===== src/rtl/mole_round_ctrl.sv =====
// rtl/mole_round_ctrl.sv - whack-a-mole round controller driving a unique_selector
// Define MOLE_PENALTY_EN to score wrong-button presses during a lit mole as misses.
module mole_round_ctrl #(
    parameter int N_BITS    = 3,
    parameter int UP_TICKS  = 20000,
    parameter int GAP_TICKS = 5000,
    parameter int SCORE_W   = 4
) (
    input  logic                 clk,
    input  logic                 rst,
    input  logic                 start,
    input  logic [2**N_BITS-1:0] btn,
    input  logic                 sel_done,
    input  logic [N_BITS-1:0]    sel_number,
    input  logic                 sel_all,
    output logic                 sel_req,
    output logic                 sel_clr,
    output logic [2**N_BITS-1:0] mole_led,
    output logic [SCORE_W-1:0]   hits,
    output logic [SCORE_W-1:0]   misses,
    output logic                 busy,
    output logic                 round_done
);

    localparam int HOLES     = 2**N_BITS;
    localparam int MAX_TICKS = (UP_TICKS > GAP_TICKS) ? UP_TICKS : GAP_TICKS;
    localparam int TICK_W    = (MAX_TICKS > 1) ? $clog2(MAX_TICKS) : 1;
    localparam logic [TICK_W-1:0]  UP_LAST    = TICK_W'(UP_TICKS - 1);
    localparam logic [TICK_W-1:0]  GAP_LAST   = TICK_W'(GAP_TICKS - 1);
    localparam logic [N_BITS:0]    MOLE_TOTAL = (N_BITS + 1)'(HOLES);
    localparam logic [SCORE_W-1:0] SCORE_MAX  = '1;
`ifdef MOLE_PENALTY_EN
    localparam bit PENALTY = 1'b1;
`else
    localparam bit PENALTY = 1'b0;
`endif

    typedef enum logic [2:0] {
        IDLE     = 3'd0,
        CLEAR    = 3'd1,
        REQ      = 3'd2,
        WAIT_SEL = 3'd3,
        UP       = 3'd4,
        GAP      = 3'd5,
        FINISH   = 3'd6
    } state_t;

    state_t state, state_next;

    logic [HOLES-1:0]  btn_q;
    logic              sel_done_q;
    logic [N_BITS-1:0] idx;
    logic [TICK_W-1:0] tick;
    logic [N_BITS:0]   mole_cnt;

    logic [HOLES-1:0]  btn_rise;
    logic [HOLES-1:0]  mole_mask;
    logic [N_BITS:0]   mole_cnt_inc;
    logic              sel_rise;
    logic              hit;
    logic              wrong;
    logic              timeout;
    logic              gap_end;
    logic              last_mole;
    logic              miss_evt;

    always_comb begin
        btn_rise     = btn & ~btn_q;
        mole_mask    = HOLES'(1) << idx;
        sel_rise     = sel_done & ~sel_done_q;
        hit          = |(btn_rise & mole_mask);
        wrong        = |(btn_rise & ~mole_mask);
        timeout      = (tick == UP_LAST);
        gap_end      = (tick == GAP_LAST);
        mole_cnt_inc = mole_cnt + 1'b1;
        last_mole    = sel_all || (mole_cnt_inc == MOLE_TOTAL);
        // A correct edge always wins over a timeout or a wrong press in the same cycle.
        miss_evt     = !hit && (timeout || (PENALTY && wrong));
    end

    always_ff @(posedge clk or negedge rst) begin
        if (!rst) state <= IDLE;
        else      state <= state_next;
    end

    always_comb begin
        state_next = state;
        case (state)
            IDLE:     if (start) state_next = CLEAR;
            CLEAR:    state_next = REQ;
            REQ:      state_next = WAIT_SEL;
            WAIT_SEL: if (sel_rise) state_next = UP;
            UP:       if (hit || timeout) state_next = GAP;
            GAP:      if (gap_end) state_next = last_mole ? FINISH : REQ;
            FINISH:   if (start) state_next = CLEAR;
            default:  state_next = IDLE;
        endcase
    end

    always_ff @(posedge clk or negedge rst) begin
        if (!rst) begin
            btn_q      <= '0;
            sel_done_q <= 1'b0;
            idx        <= '0;
            tick       <= '0;
            mole_cnt   <= '0;
            hits       <= '0;
            misses     <= '0;
        end else begin
            btn_q      <= btn;
            sel_done_q <= sel_done;
            case (state)
                CLEAR: begin
                    hits     <= '0;
                    misses   <= '0;
                    mole_cnt <= '0;
                end
                WAIT_SEL: begin
                    if (sel_rise) begin
                        idx  <= sel_number;
                        tick <= '0;
                    end
                end
                UP: begin
                    if (hit && hits != SCORE_MAX)        hits   <= hits + 1'b1;
                    if (miss_evt && misses != SCORE_MAX) misses <= misses + 1'b1;
                    tick <= (hit || timeout) ? '0 : tick + 1'b1;
                end
                GAP: begin
                    if (gap_end) mole_cnt <= mole_cnt_inc;
                    tick <= gap_end ? '0 : tick + 1'b1;
                end
                default: ;
            endcase
        end
    end

    always_comb begin
        sel_clr    = (state == CLEAR);
        sel_req    = (state == REQ);
        mole_led   = (state == UP) ? mole_mask : '0;
        busy       = (state != IDLE) && (state != FINISH);
        round_done = (state == FINISH);
    end

endmodule

===== config.mk =====
export PLATFORM = ihp-sg13g2
export DESIGN_NAME = mole_round_ctrl
export DESIGN_NICKNAME = d
export VERILOG_FILES = /design/src/rtl/mole_round_ctrl.sv
export SDC_FILE = /design/constraint.sdc
export NUM_CORES = 1
export LEC_CHECK = 0
export BUFFER_PORTS_ARGS = -buffer_cell sg13g2_buf_2
export CAP_MARGIN = 40
export CORE_MARGIN = 20
export CORE_UTILIZATION = 44
export CTS_CLUSTER_SIZE = 8
export DETAILED_ROUTE_END_ITERATION = 7
export GPL_TIMING_DRIVEN = 0
export PLACE_DENSITY = 0.65
export SLEW_MARGIN = 20
export SYNTH_ARGS = -nofsm -noshare
export SYNTH_HDL_FRONTEND = slang
export SYNTH_SLANG_ARGS = --single-unit

===== constraint.sdc =====
create_clock -name clk -period 1.9 [get_ports clk]
set_input_delay 0.19 -clock clk [delete_from_list [all_inputs] [get_ports clk]]
set_output_delay 0.19 -clock clk [all_outputs]
set_load 0.01 [all_outputs]

==> results of run 1 <==
[through the flow]
stage | hold slack (ns) | util
global placement | 0.273 | 0.506
CTS | 0.0385 | 0.537
global route | 0.0170 | 0.541
detailed placement | 0.277 | 0.519
finish | 0.0494 | 0.541
floorplan | 0.222 | -
[flip-flops by register name, summed over array words and instances, names as in the netlist]
signal      cells
idx             3
tick           15
mole_cnt        4
btn_q           8
state           3
sel_done_q      1
misses          4
hits            4
[area by class of cell]
type | instances | area, sq um
fill | 507 | 4000
sequential | 42 | 2060
multi-input combinational | 186 | 1860
timing repair buffer | 54 | 457
clock buffer | 9 | 131
inverter | 17 | 98.0
buffer | 10 | 78.0
clock inverter | 6 | 32.7
[where the power goes]
| part | switching (mW) | internal (mW) |
|---|---|---|
| logic | 0.436 | 0.298 |
| registers | 0.0803 | 1.38 |
| clock network | 0.206 | 0.183 |
| total | 0.722 | 1.86 |
[routing by layer]
layer	global-route usage	part of all wire
Metal3	0.0965	0.46
Metal2	0.141	0.53
Metal5	0	0
Metal4	0	0.0074
[cell families (layout without fill, tap and decap cells)]
family,after synthesis,count (layout),share of synthesized area
simple gates,133,133,0.295
flops,42,42,0.503
compound gates,31,31,0.0745
buf+inv,27,96,0.0430
xor+xnor,15,15,0.0532
mux,7,7,0.0311
[worst register-to-register path: cells and delay by family, from the launching register on]
family,cells,stage delay [ns]
AO/OA/AOI/OAI,3,0.27
flip-flops,1,0.18
AND/OR/NAND/NOR,3,0.29
buffers and inverters,6,0.83
[worst paths after layout]
path | start | to | cells past startpoint
max | idx[1] | tick[6] | 12
min | btn[2] | btn_q[2] | 1
max reg2reg | idx[1] | tick[6] | 12
min reg2reg | mole_cnt[3] | mole_cnt[3] | 2
max in group asynchronous | rst | tick[12] | 4
min in group asynchronous | rst | misses[0] | 2
[layout by cell type, fill, tap and decap left out, drive strengths merged, types with 7 or more instances in the layout]
cell type | Yosys | layout
nor3 | 7 | 7
buf | 10 | 73
and2 | 11 | 11
nor2b | 10 | 10
dfrbpq | 42 | 42
o21ai | 18 | 18
nor4 | 7 | 7
nand3 | 18 | 18
xnor2 | 9 | 9
nand2 | 20 | 20
inv | 17 | 23
a22oi | 8 | 8
nor2 | 31 | 31
mux2 | 7 | 7
nand4 | 7 | 7
==> out/metrics.yaml, run 1 <==
boundaryPins: 36
cts_tree: "built"
drv_slew: 0
numPortBuffers: 35
postSynthCellCount: 255
ys_warn_count: 1
areaGrowthSynthToFinish_pct: 15.2
fin_skew_ns: 0.00324
via_per_inst: 5.98
clkTransAtPathRegs_ns: 0.04
die_area_sq_um: 18600
ys_types: 30
ys_seq_area_frac: 0.503
core_area_sq_um: 8710
period_minus_slack_ns: 1.68
tightestPinTransition_ns: 0.402
path_cells: "buf_2 -> buf_1 -> nor2b_1 -> a21oi_1 -> a22oi_1 -> buf_2 -> nor2_2 -> buf_1 -> a22oi_1 -> buf_1 -> buf_1 -> nor2_1"
max_slew_margin: 0.840
fin_nets: 336
leakagePower_nw: 268
timing.final.crit_share: 0.882
antenna_found_initial: 0
yosysTopAreaCellShare: 0.503
cp_slowest_cell: "dfrbpq_1"
gp_congestion: 0.478
tap-cell-count: 0
post-cts-setup-buffers: 0
fin_ws_ns: 0.224
diodes: 0
row_count: 24
synth-seq-cells: 42
first_global_vias: 1953
drive_gt1_frac: 0.157
crit_fanout: 8
insertion_delay_ns: 0.23
dr.pass1.iters: 4
wl_metal3_um: 3460
num_vias: 1936
wl_per_cell_um: 23.0
ys_top_cells_by_count: "dfrbpq_1 (42), nor2_1 (30), nand2_1 (20)"
stdcell_count: 324
max_clock_freq_mhz: 597
die_h_um: 136
hold_viol: 0
drt-initial-drc-count: 95
synthTopCellsByArea: "dfrbpq_1 (50%), nor2_1 (5.3%), nand3_1 (4.0%)"
dp.final_hpwl_um: 5660
crit_buf_inv: 6
drc_errors: 0
initial_core_util: 0.470
required_ns: 2.01
max_stage_delay_ns: 0.18
synth_ff_type: "dfrbpq_1"
grt_pass1_wl_um: 11800
post_cts_resized: 0
hold_buffers: 0
crit_type: "reg2reg"
setup.worst_path.end_class: "flop"
ant_nets: 0
wl_metal2_um: 3940
grt_usage: 0.0580
synth_top_area_cell: "dfrbpq_1"
rsz0062_at_grt: "false"
numCtsBuffers: 9
finalPower_mw: 2.58
ir_drop_v: 0.00635
tns_ns: 0
drv_fanout: 0
path_common_cell: "buf_1"
power_density_nw_per_um2: 548
status: "completed"
cts_sinks: 42
path_delay_family: "buffers and inverters"
grt_overflow: 0
dpl-instance-area_sq_um: 4520
setup_viol: 0
cts_buffer_depth: 2
grt_max_degree: 9
fp.dieW_um: 136
drv_cap: 0
cts_root_buffer: "buf_4"
dp_cells: 305
worstPathArrival_ns: 1.79
synth.most_common_cell: "dfrbpq_1"
fin_area_sq_um: 4710
finalWirelength_um: 7460
min_path_type: "in2reg"
syn_avg_cell_area_sq_um: 16.0
synth_area_sq_um: 4090
wl_metal4_um: 55
cp-start-kind: "flop"
syn_nets: 271
r2r_slack_ns: 0.22
dp_slack_ns: 0.111
htreeDepth: 3
Power figures use the tool's default switching activity.
==> run 2, diff against run 1 <==
--- a/config.mk
+++ b/config.mk
@@ -12,7 +12,7 @@
 export CTS_CLUSTER_SIZE = 8
 export DETAILED_ROUTE_END_ITERATION = 7
 export GPL_TIMING_DRIVEN = 0
-export PLACE_DENSITY = 0.65
+export PLACE_DENSITY = 0.68
 export SLEW_MARGIN = 20
 export SYNTH_ARGS = -nofsm -noshare
 export SYNTH_HDL_FRONTEND = slang
==> constraint.sdc (replaced) <==
create_clock -name clk -period 1.5 [get_ports clk]
set_input_delay 0.15 -clock clk [delete_from_list [all_inputs] [get_ports clk]]
set_output_delay 0.15 -clock clk [all_outputs]
set_load 0.01 [all_outputs]
==> out/metrics.yaml, run 2 (synthesis results as in run 1) <==
grt_usage: 0.0602  # +0.00218
cts_sinks: 42  # unchanged
fin_area_sq_um: 4970  # +5.5%
path_common_cell: "buf_2"
drv_cap: 0  # unchanged
stdcell_count: 340  # +4.9%
tap-cell-count: 0  # unchanged
path_cells: "buf_2 -> buf_2 -> nor2_2 -> and2_1 -> nand2_2 -> nor3_1 -> buf_2"
layout_common_cells: "buf_2 (43), dfrbpq_1 (42), nor2_1 (29)"
dp_slack_ns: -0.304  # -0.415 ns
crit_fanout: 8  # unchanged
tightestPinTransition_ns: 0.240  # -0.162 ns
row_count: 24  # unchanged
drv_fanout: 0  # unchanged
setup.worst_path.end_class: "primary output"
dpl-instance-area_sq_um: 4520  # unchanged
first_global_vias: 2096  # +7.3%
hold_viol: 0  # unchanged
die_h_um: 136  # unchanged
cts_buffer_depth: 2  # unchanged
cp-start-kind: "flop"
cts_tree: "built"
fin_skew_ns: 0.00731  # +0.00407 ns
final_common_cell: "buf_2"
initial_core_util: 0.470  # unchanged
leakagePower_nw: 264  # -1.6%
timing.final.crit_share: 0.931
ant_nets: 0  # unchanged
crit_buf_inv: 3  # -3
insertion_delay_ns: 0.23  # about the same
max_stage_delay_ns: 0.22  # +0.04 ns
dp_cells: 305  # unchanged
max_slew_margin: 0.904  # +0.0645
largestRegisters: "tick x15, btn_q x8"
wl_metal4_um: 241  # +340%
drv_slew: 0  # unchanged
htreeDepth: 3  # unchanged
min_path_type: "in2reg"
core_area_sq_um: 8710  # unchanged
regMostFlops: "tick"
grt_max_degree: 9  # unchanged
numPortBuffers: 35  # unchanged
wl_metal2_um: 3950  # +0.18%
dr.pass1.iters: 4  # unchanged
ir_drop_v: 0.00517  # -19%
gp_congestion: 0.481  # +0.63%
die_area_sq_um: 18600  # unchanged
required_ns: 1.35  # -0.66 ns
areaGrowthSynthToFinish_pct: 21.6
max_clock_freq_mhz: 716
wl_metal3_um: 3570  # +3.0%
fp.dieW_um: 136  # unchanged
path_delay_family: "simple AND/OR/NAND/NOR gates"
dp.final_hpwl_um: 5700  # +0.65%
period_minus_slack_ns: 1.40
tns_ns: 0  # unchanged
grt_overflow: 0  # unchanged
finalWirelength_um: 7760  # +4.0%
fillCellCount: 462  # -8.9%
clkTransAtPathRegs_ns: 0.04  # about the same
drt-initial-drc-count: 144  # +52%
wl_per_cell_um: 22.8  # -0.93%
boundaryPins: 36  # unchanged
drc_errors: 0  # unchanged
antenna_found_initial: 0  # unchanged
numCtsBuffers: 9  # unchanged
num_vias: 2033  # +5.0%
fin_ws_ns: 0.103  # -0.121 ns
diodes: 0  # unchanged
cts_root_buffer: "buf_4"
power_density_nw_per_um2: 679  # +24%
largest_register_ffs: 15  # unchanged
fin_nets: 352  # +4.8%
status: "completed"
crit_type: "reg2out"
via_per_inst: 5.98  # about the same
grt_pass1_wl_um: 12400  # +5.0%
cp_slowest_cell: "and2_1"
drive_gt1_frac: 0.191  # +0.0338
setup_viol: 0  # unchanged
worstPathArrival_ns: 1.25  # -0.54 ns
==> run 2: changes by cell type in the layout (fill, tap and decap cells not counted), sizes merged <==
cell,before,now
buf,73,80
dlygate4sd3,0,9
==> run 2: final cells by class <==
class / count / area (sq um) / area share
clock inverter: 6 / 32.7 / 0.00657
multi-input combinational: 186 / 1880 / 0.377
timing repair buffer: 71 / 704 / 0.142
sequential: 42 / 2060 / 0.414
buffer: 9 / 72.6 / 0.0146
inverter: 17 / 98.0 / 0.0197
clock buffer: 9 / 131 / 0.0263
==> run 2: power breakdown <==
part / total, mW / internal [mW] / switching [mW]
Combinational: 1.02 / 0.458 / 0.564
Clock: 0.503 / 0.233 / 0.270
Sequential: 1.85 / 1.75 / 0.106
==> run 2: timing repair <==
item / in CTS / in global routing
hold buffers: 1 / 8
resized for setup: 8 / 9
hold endpoints to repair: 1 / 8
pin swaps: 5 / 2
setup buffers: 10 / 2
endpoints found under the setup margin: 29 / 25
==> run 2: path summary, 6_finish.rpt <==
check / endpoint / cells past startpoint / slack [ns] / startpoint
max in group asynchronous: misses[0] / 4 / 0.77 / rst
max: mole_led[2] / 7 / 0.10 / state[1]
max reg2reg: misses[1] / 10 / 0.11 / state[1]
min: idx[0] / 2 / 0.11 / sel_number[0]
min in group asynchronous: mole_cnt[3] / 3 / 0.42 / rst
min reg2reg: mole_cnt[3] / 2 / 0.29 / mole_cnt[3]
==> run 2: worst reg2reg max path, stage delays in order (launching register included) <==
cell,delay [ns]
dfrbpq_1,0.17
buf_2,0.08
buf_2,0.11
nand2b_1,0.09
buf_1,0.09
buf_1,0.14
nand2b_2,0.16
buf_1,0.14
and2_1,0.12
a22oi_1,0.08
nand3_1,0.09
==> run 2: stage by stage <==
stage	util	power, mW	hold WS, ns
floorplan	-	2.44	0.182
global placement	0.506	2.68	0.245
detailed placement	0.519	2.76	0.246
CTS	0.551	3.33	0.000969
global route	0.571	3.56	0.0884
finish	0.571	3.38	0.110
==> run 2: metal layers <==
| layer | GRT usage | part of all wire | vias to the layer above |
|---|---|---|---|
| Metal1 | - | - | 1076 |
| Metal3 | 0.0986 | 0.46 | 39 |
| Metal4 | 0 | 0.031 | 0 |
| Metal5 | 0 | 0 | - |
| Metal2 | 0.148 | 0.51 | 918 |
==> run 3, diff against run 2 <==
--- a/config.mk
+++ b/config.mk
@@ -6,13 +6,13 @@
 export NUM_CORES = 1
 export LEC_CHECK = 0
 export BUFFER_PORTS_ARGS = -buffer_cell sg13g2_buf_2
-export CAP_MARGIN = 40
+export CAP_MARGIN = 20
 export CORE_MARGIN = 20
-export CORE_UTILIZATION = 44
+export CORE_UTILIZATION = 45
 export CTS_CLUSTER_SIZE = 8
 export DETAILED_ROUTE_END_ITERATION = 7
 export GPL_TIMING_DRIVEN = 0
-export PLACE_DENSITY = 0.68
+export PLACE_DENSITY = 0.69
 export SLEW_MARGIN = 20
 export SYNTH_ARGS = -nofsm -noshare
 export SYNTH_HDL_FRONTEND = slang
==> out/metrics.yaml, run 3 (synthesis results as in run 1) <==
leakagePower_nw: 257  # -2.5%
numCtsBuffers: 9  # unchanged
fp.dieW_um: 135  # -0.79%
fillCellCount: 457  # -1.1%
wl_per_cell_um: 22.5  # -1.4%
finalWirelength_um: 7600  # -2.0%
grt_max_degree: 9  # unchanged
pwr-share-seq: 0.547  # about the same
setup.worst_path.end_class: "flop"
period_minus_slack_ns: 1.44  # +0.0450 ns
tightestPinTransition_ns: 0.240  # -0.0000691 ns
cp_slowest_cell: "dfrbpq_1"
path_cells: "and3_2 -> and4_1 -> nand4_1 -> buf_2 -> or3_1 -> or3_1 -> mux2_1"
insertion_delay_ns: 0.23  # about the same
layout_common_cells: "buf_2 (46), dfrbpq_1 (40), nor2_1 (29)"
tap-cell-count: 0  # unchanged
cts_sinks: 42  # unchanged
top_usage_layer: "Metal2"
cts_tree: "built"
setup_viol: 0  # unchanged
grt_pass1_wl_um: 11900  # -4.3%
dr.pass1.iters: 4  # unchanged
r2r_start: "tick[1]"
core_area_sq_um: 8620  # -1.0%
max_slew_margin: 0.904  # about the same
drv_slew: 0  # unchanged
hold_viol: 0  # unchanged
pwr-share-comb: 0.305  # +0.002
largestRegisters: "tick x15, btn_q x8"
gp_congestion: 0.480  # -0.27%
max_clock_freq_mhz: 694  # -3.1%
via_per_inst: 5.88  # -1.6%
boundaryPins: 36  # unchanged
cts_buffer_depth: 2  # unchanged
die_area_sq_um: 18300  # -1.6%
clockPowerShare: 0.148  # about the same
p_switching_mw: 0.940  # about the same
row_count: 24  # unchanged
fin_skew_ns: 0.00736  # +0.0000593 ns
r2r_slack_ns: 0.06  # -0.05 ns
largest_register_ffs: 15  # unchanged
drv_fanout: 0  # unchanged
r2r_cells: 7  # -3
use_metal2: 0.146  # -0.00168
final_common_cell: "buf_2"
drt-initial-drc-count: 89  # -38%
first_global_vias: 1970  # -6.0%
holdWs_ns: 0.102  # -0.00828 ns
ir_drop_v: 0.00461  # -11%
initial_core_util: 0.474  # +0.00474
use_metal3: 0.0927  # -0.00593
tns_ns: 0  # unchanged
p_sw_frac: 0.278  # -0.000937
crit_fanout: 4  # -4
r2r-end: "misses[0]"
max_stage_delay_ns: 0.21  # about the same
timing.final.crit_share: 0.961  # +0.0300
drc_errors: 0  # unchanged
num_vias: 1989  # -2.2%
numPortBuffers: 35  # unchanged
htreeDepth: 3  # unchanged
crit_type: "reg2reg"
power_density_nw_per_um2: 682  # +0.46%
grt_usage: 0.0582  # -0.00197
areaGrowthSynthToFinish_pct: 21.4
regMostFlops: "tick"
dp.final_hpwl_um: 5650  # -0.89%
cts_root_buffer: "buf_4"
clkTransAtPathRegs_ns: 0.05  # about the same
internal_power_mw: 2.45  # +0.48%
die_h_um: 135  # -0.79%
antenna_found_initial: 0  # unchanged
status: "completed"
required_ns: 1.61  # +0.26 ns
ant_nets: 0  # unchanged
worstPathArrival_ns: 1.55  # +0.30 ns
drive_gt1_frac: 0.201  # +0.0100
grt_overflow: 0  # unchanged
diodes: 0  # unchanged
drv_cap: 0  # unchanged
path_common_cell: "or3_1"
min_path_type: "in2async"
postLayoutCoreUtil: 0.576  # +0.00514
cp-start-kind: "flop"
fin_nets: 350  # -0.57%
use_metal4: 0.000523  # +0.000523
run 3: cell types whose count changed in the layout (fill, tap and decap cells not counted), moves of 2 or more:
| cell | before | now |
|---|---|---|
| buf_1 | 23 | 20 |
| buf_2 | 43 | 46 |
| buf_4 | 14 | 11 |
| dfrbpq_1 | 42 | 40 |
| dfrbpq_2 | 0 | 2 |
run 3: worst max-delay path by stage:
stage                     slack [ns]        end    start  depth (start not counted)
after floorplan                 0.18  misses[0]  tick[0]                          6
after global placement          -0.1    tick[9]  tick[0]                          5
after detailed placement       -0.29   tick[14]   idx[1]                         11
after CTS                       0.02    tick[1]   idx[1]                         11
after global routing           -0.03  misses[0]  tick[1]                          7
final                           0.06  misses[0]  tick[1]                          7
run 3: timing repair:
action	in CTS	in global routing
endpoints found under the hold margin	0	9
setup endpoints to repair	28	27
pin swaps	4	2
gates resized for setup	7	14
setup buffers	8	3
hold buffers	0	9
run 3: layout make-up:
class	instances	area, sq um	area share
plain buffers	9	72.6	0.0146
clock buffers	9	131	0.0263
clock inverters	6	32.7	0.00658
inverters	17	98.0	0.0197
multi-input cells	186	1880	0.379
flip-flops and latches	42	2060	0.415
repair buffers	69	689	0.139
run 3: metal layers:
metal	share of wire	wire length, um
Metal2	0.53	4000
Metal3	0.45	3440
Metal4	0.022	165
Metal5	0	0
run 3: power by group through the flow:
stage | Combinational, mW | Clock (mW) | Sequential, mW
global placement | 0.824 | 0 | 1.86
finish | 1.03 | 0.500 | 1.85
global route | 1.14 | 0.562 | 1.87
detailed placement | 0.888 | 0 | 1.86
floorplan | 0.591 | 0 | 1.85
CTS | 0.946 | 0.518 | 1.85
run 3: through the flow:
step | std cells | total power, mW | setup slack (ns) | cell area [sq um]
after floorplan | 255 | 2.44 | 0.178 | 4090
after global placement | 290 | 2.68 | -0.0967 | 4410
after detailed placement | 304 | 2.75 | -0.285 | 4510
after CTS | 327 | 3.31 | 0.0160 | 4750
after global routing | 338 | 3.57 | -0.0261 | 4970
final | 338 | 3.39 | 0.0584 | 4970
run 3: worst max-delay path: cells and delay by family (launching register included):
family / cells / cell delay [ns]
buffers and inverters: 1 / 0.14
DFF: 1 / 0.21
muxes: 1 / 0.14
and+or+nand+nor: 5 / 0.84
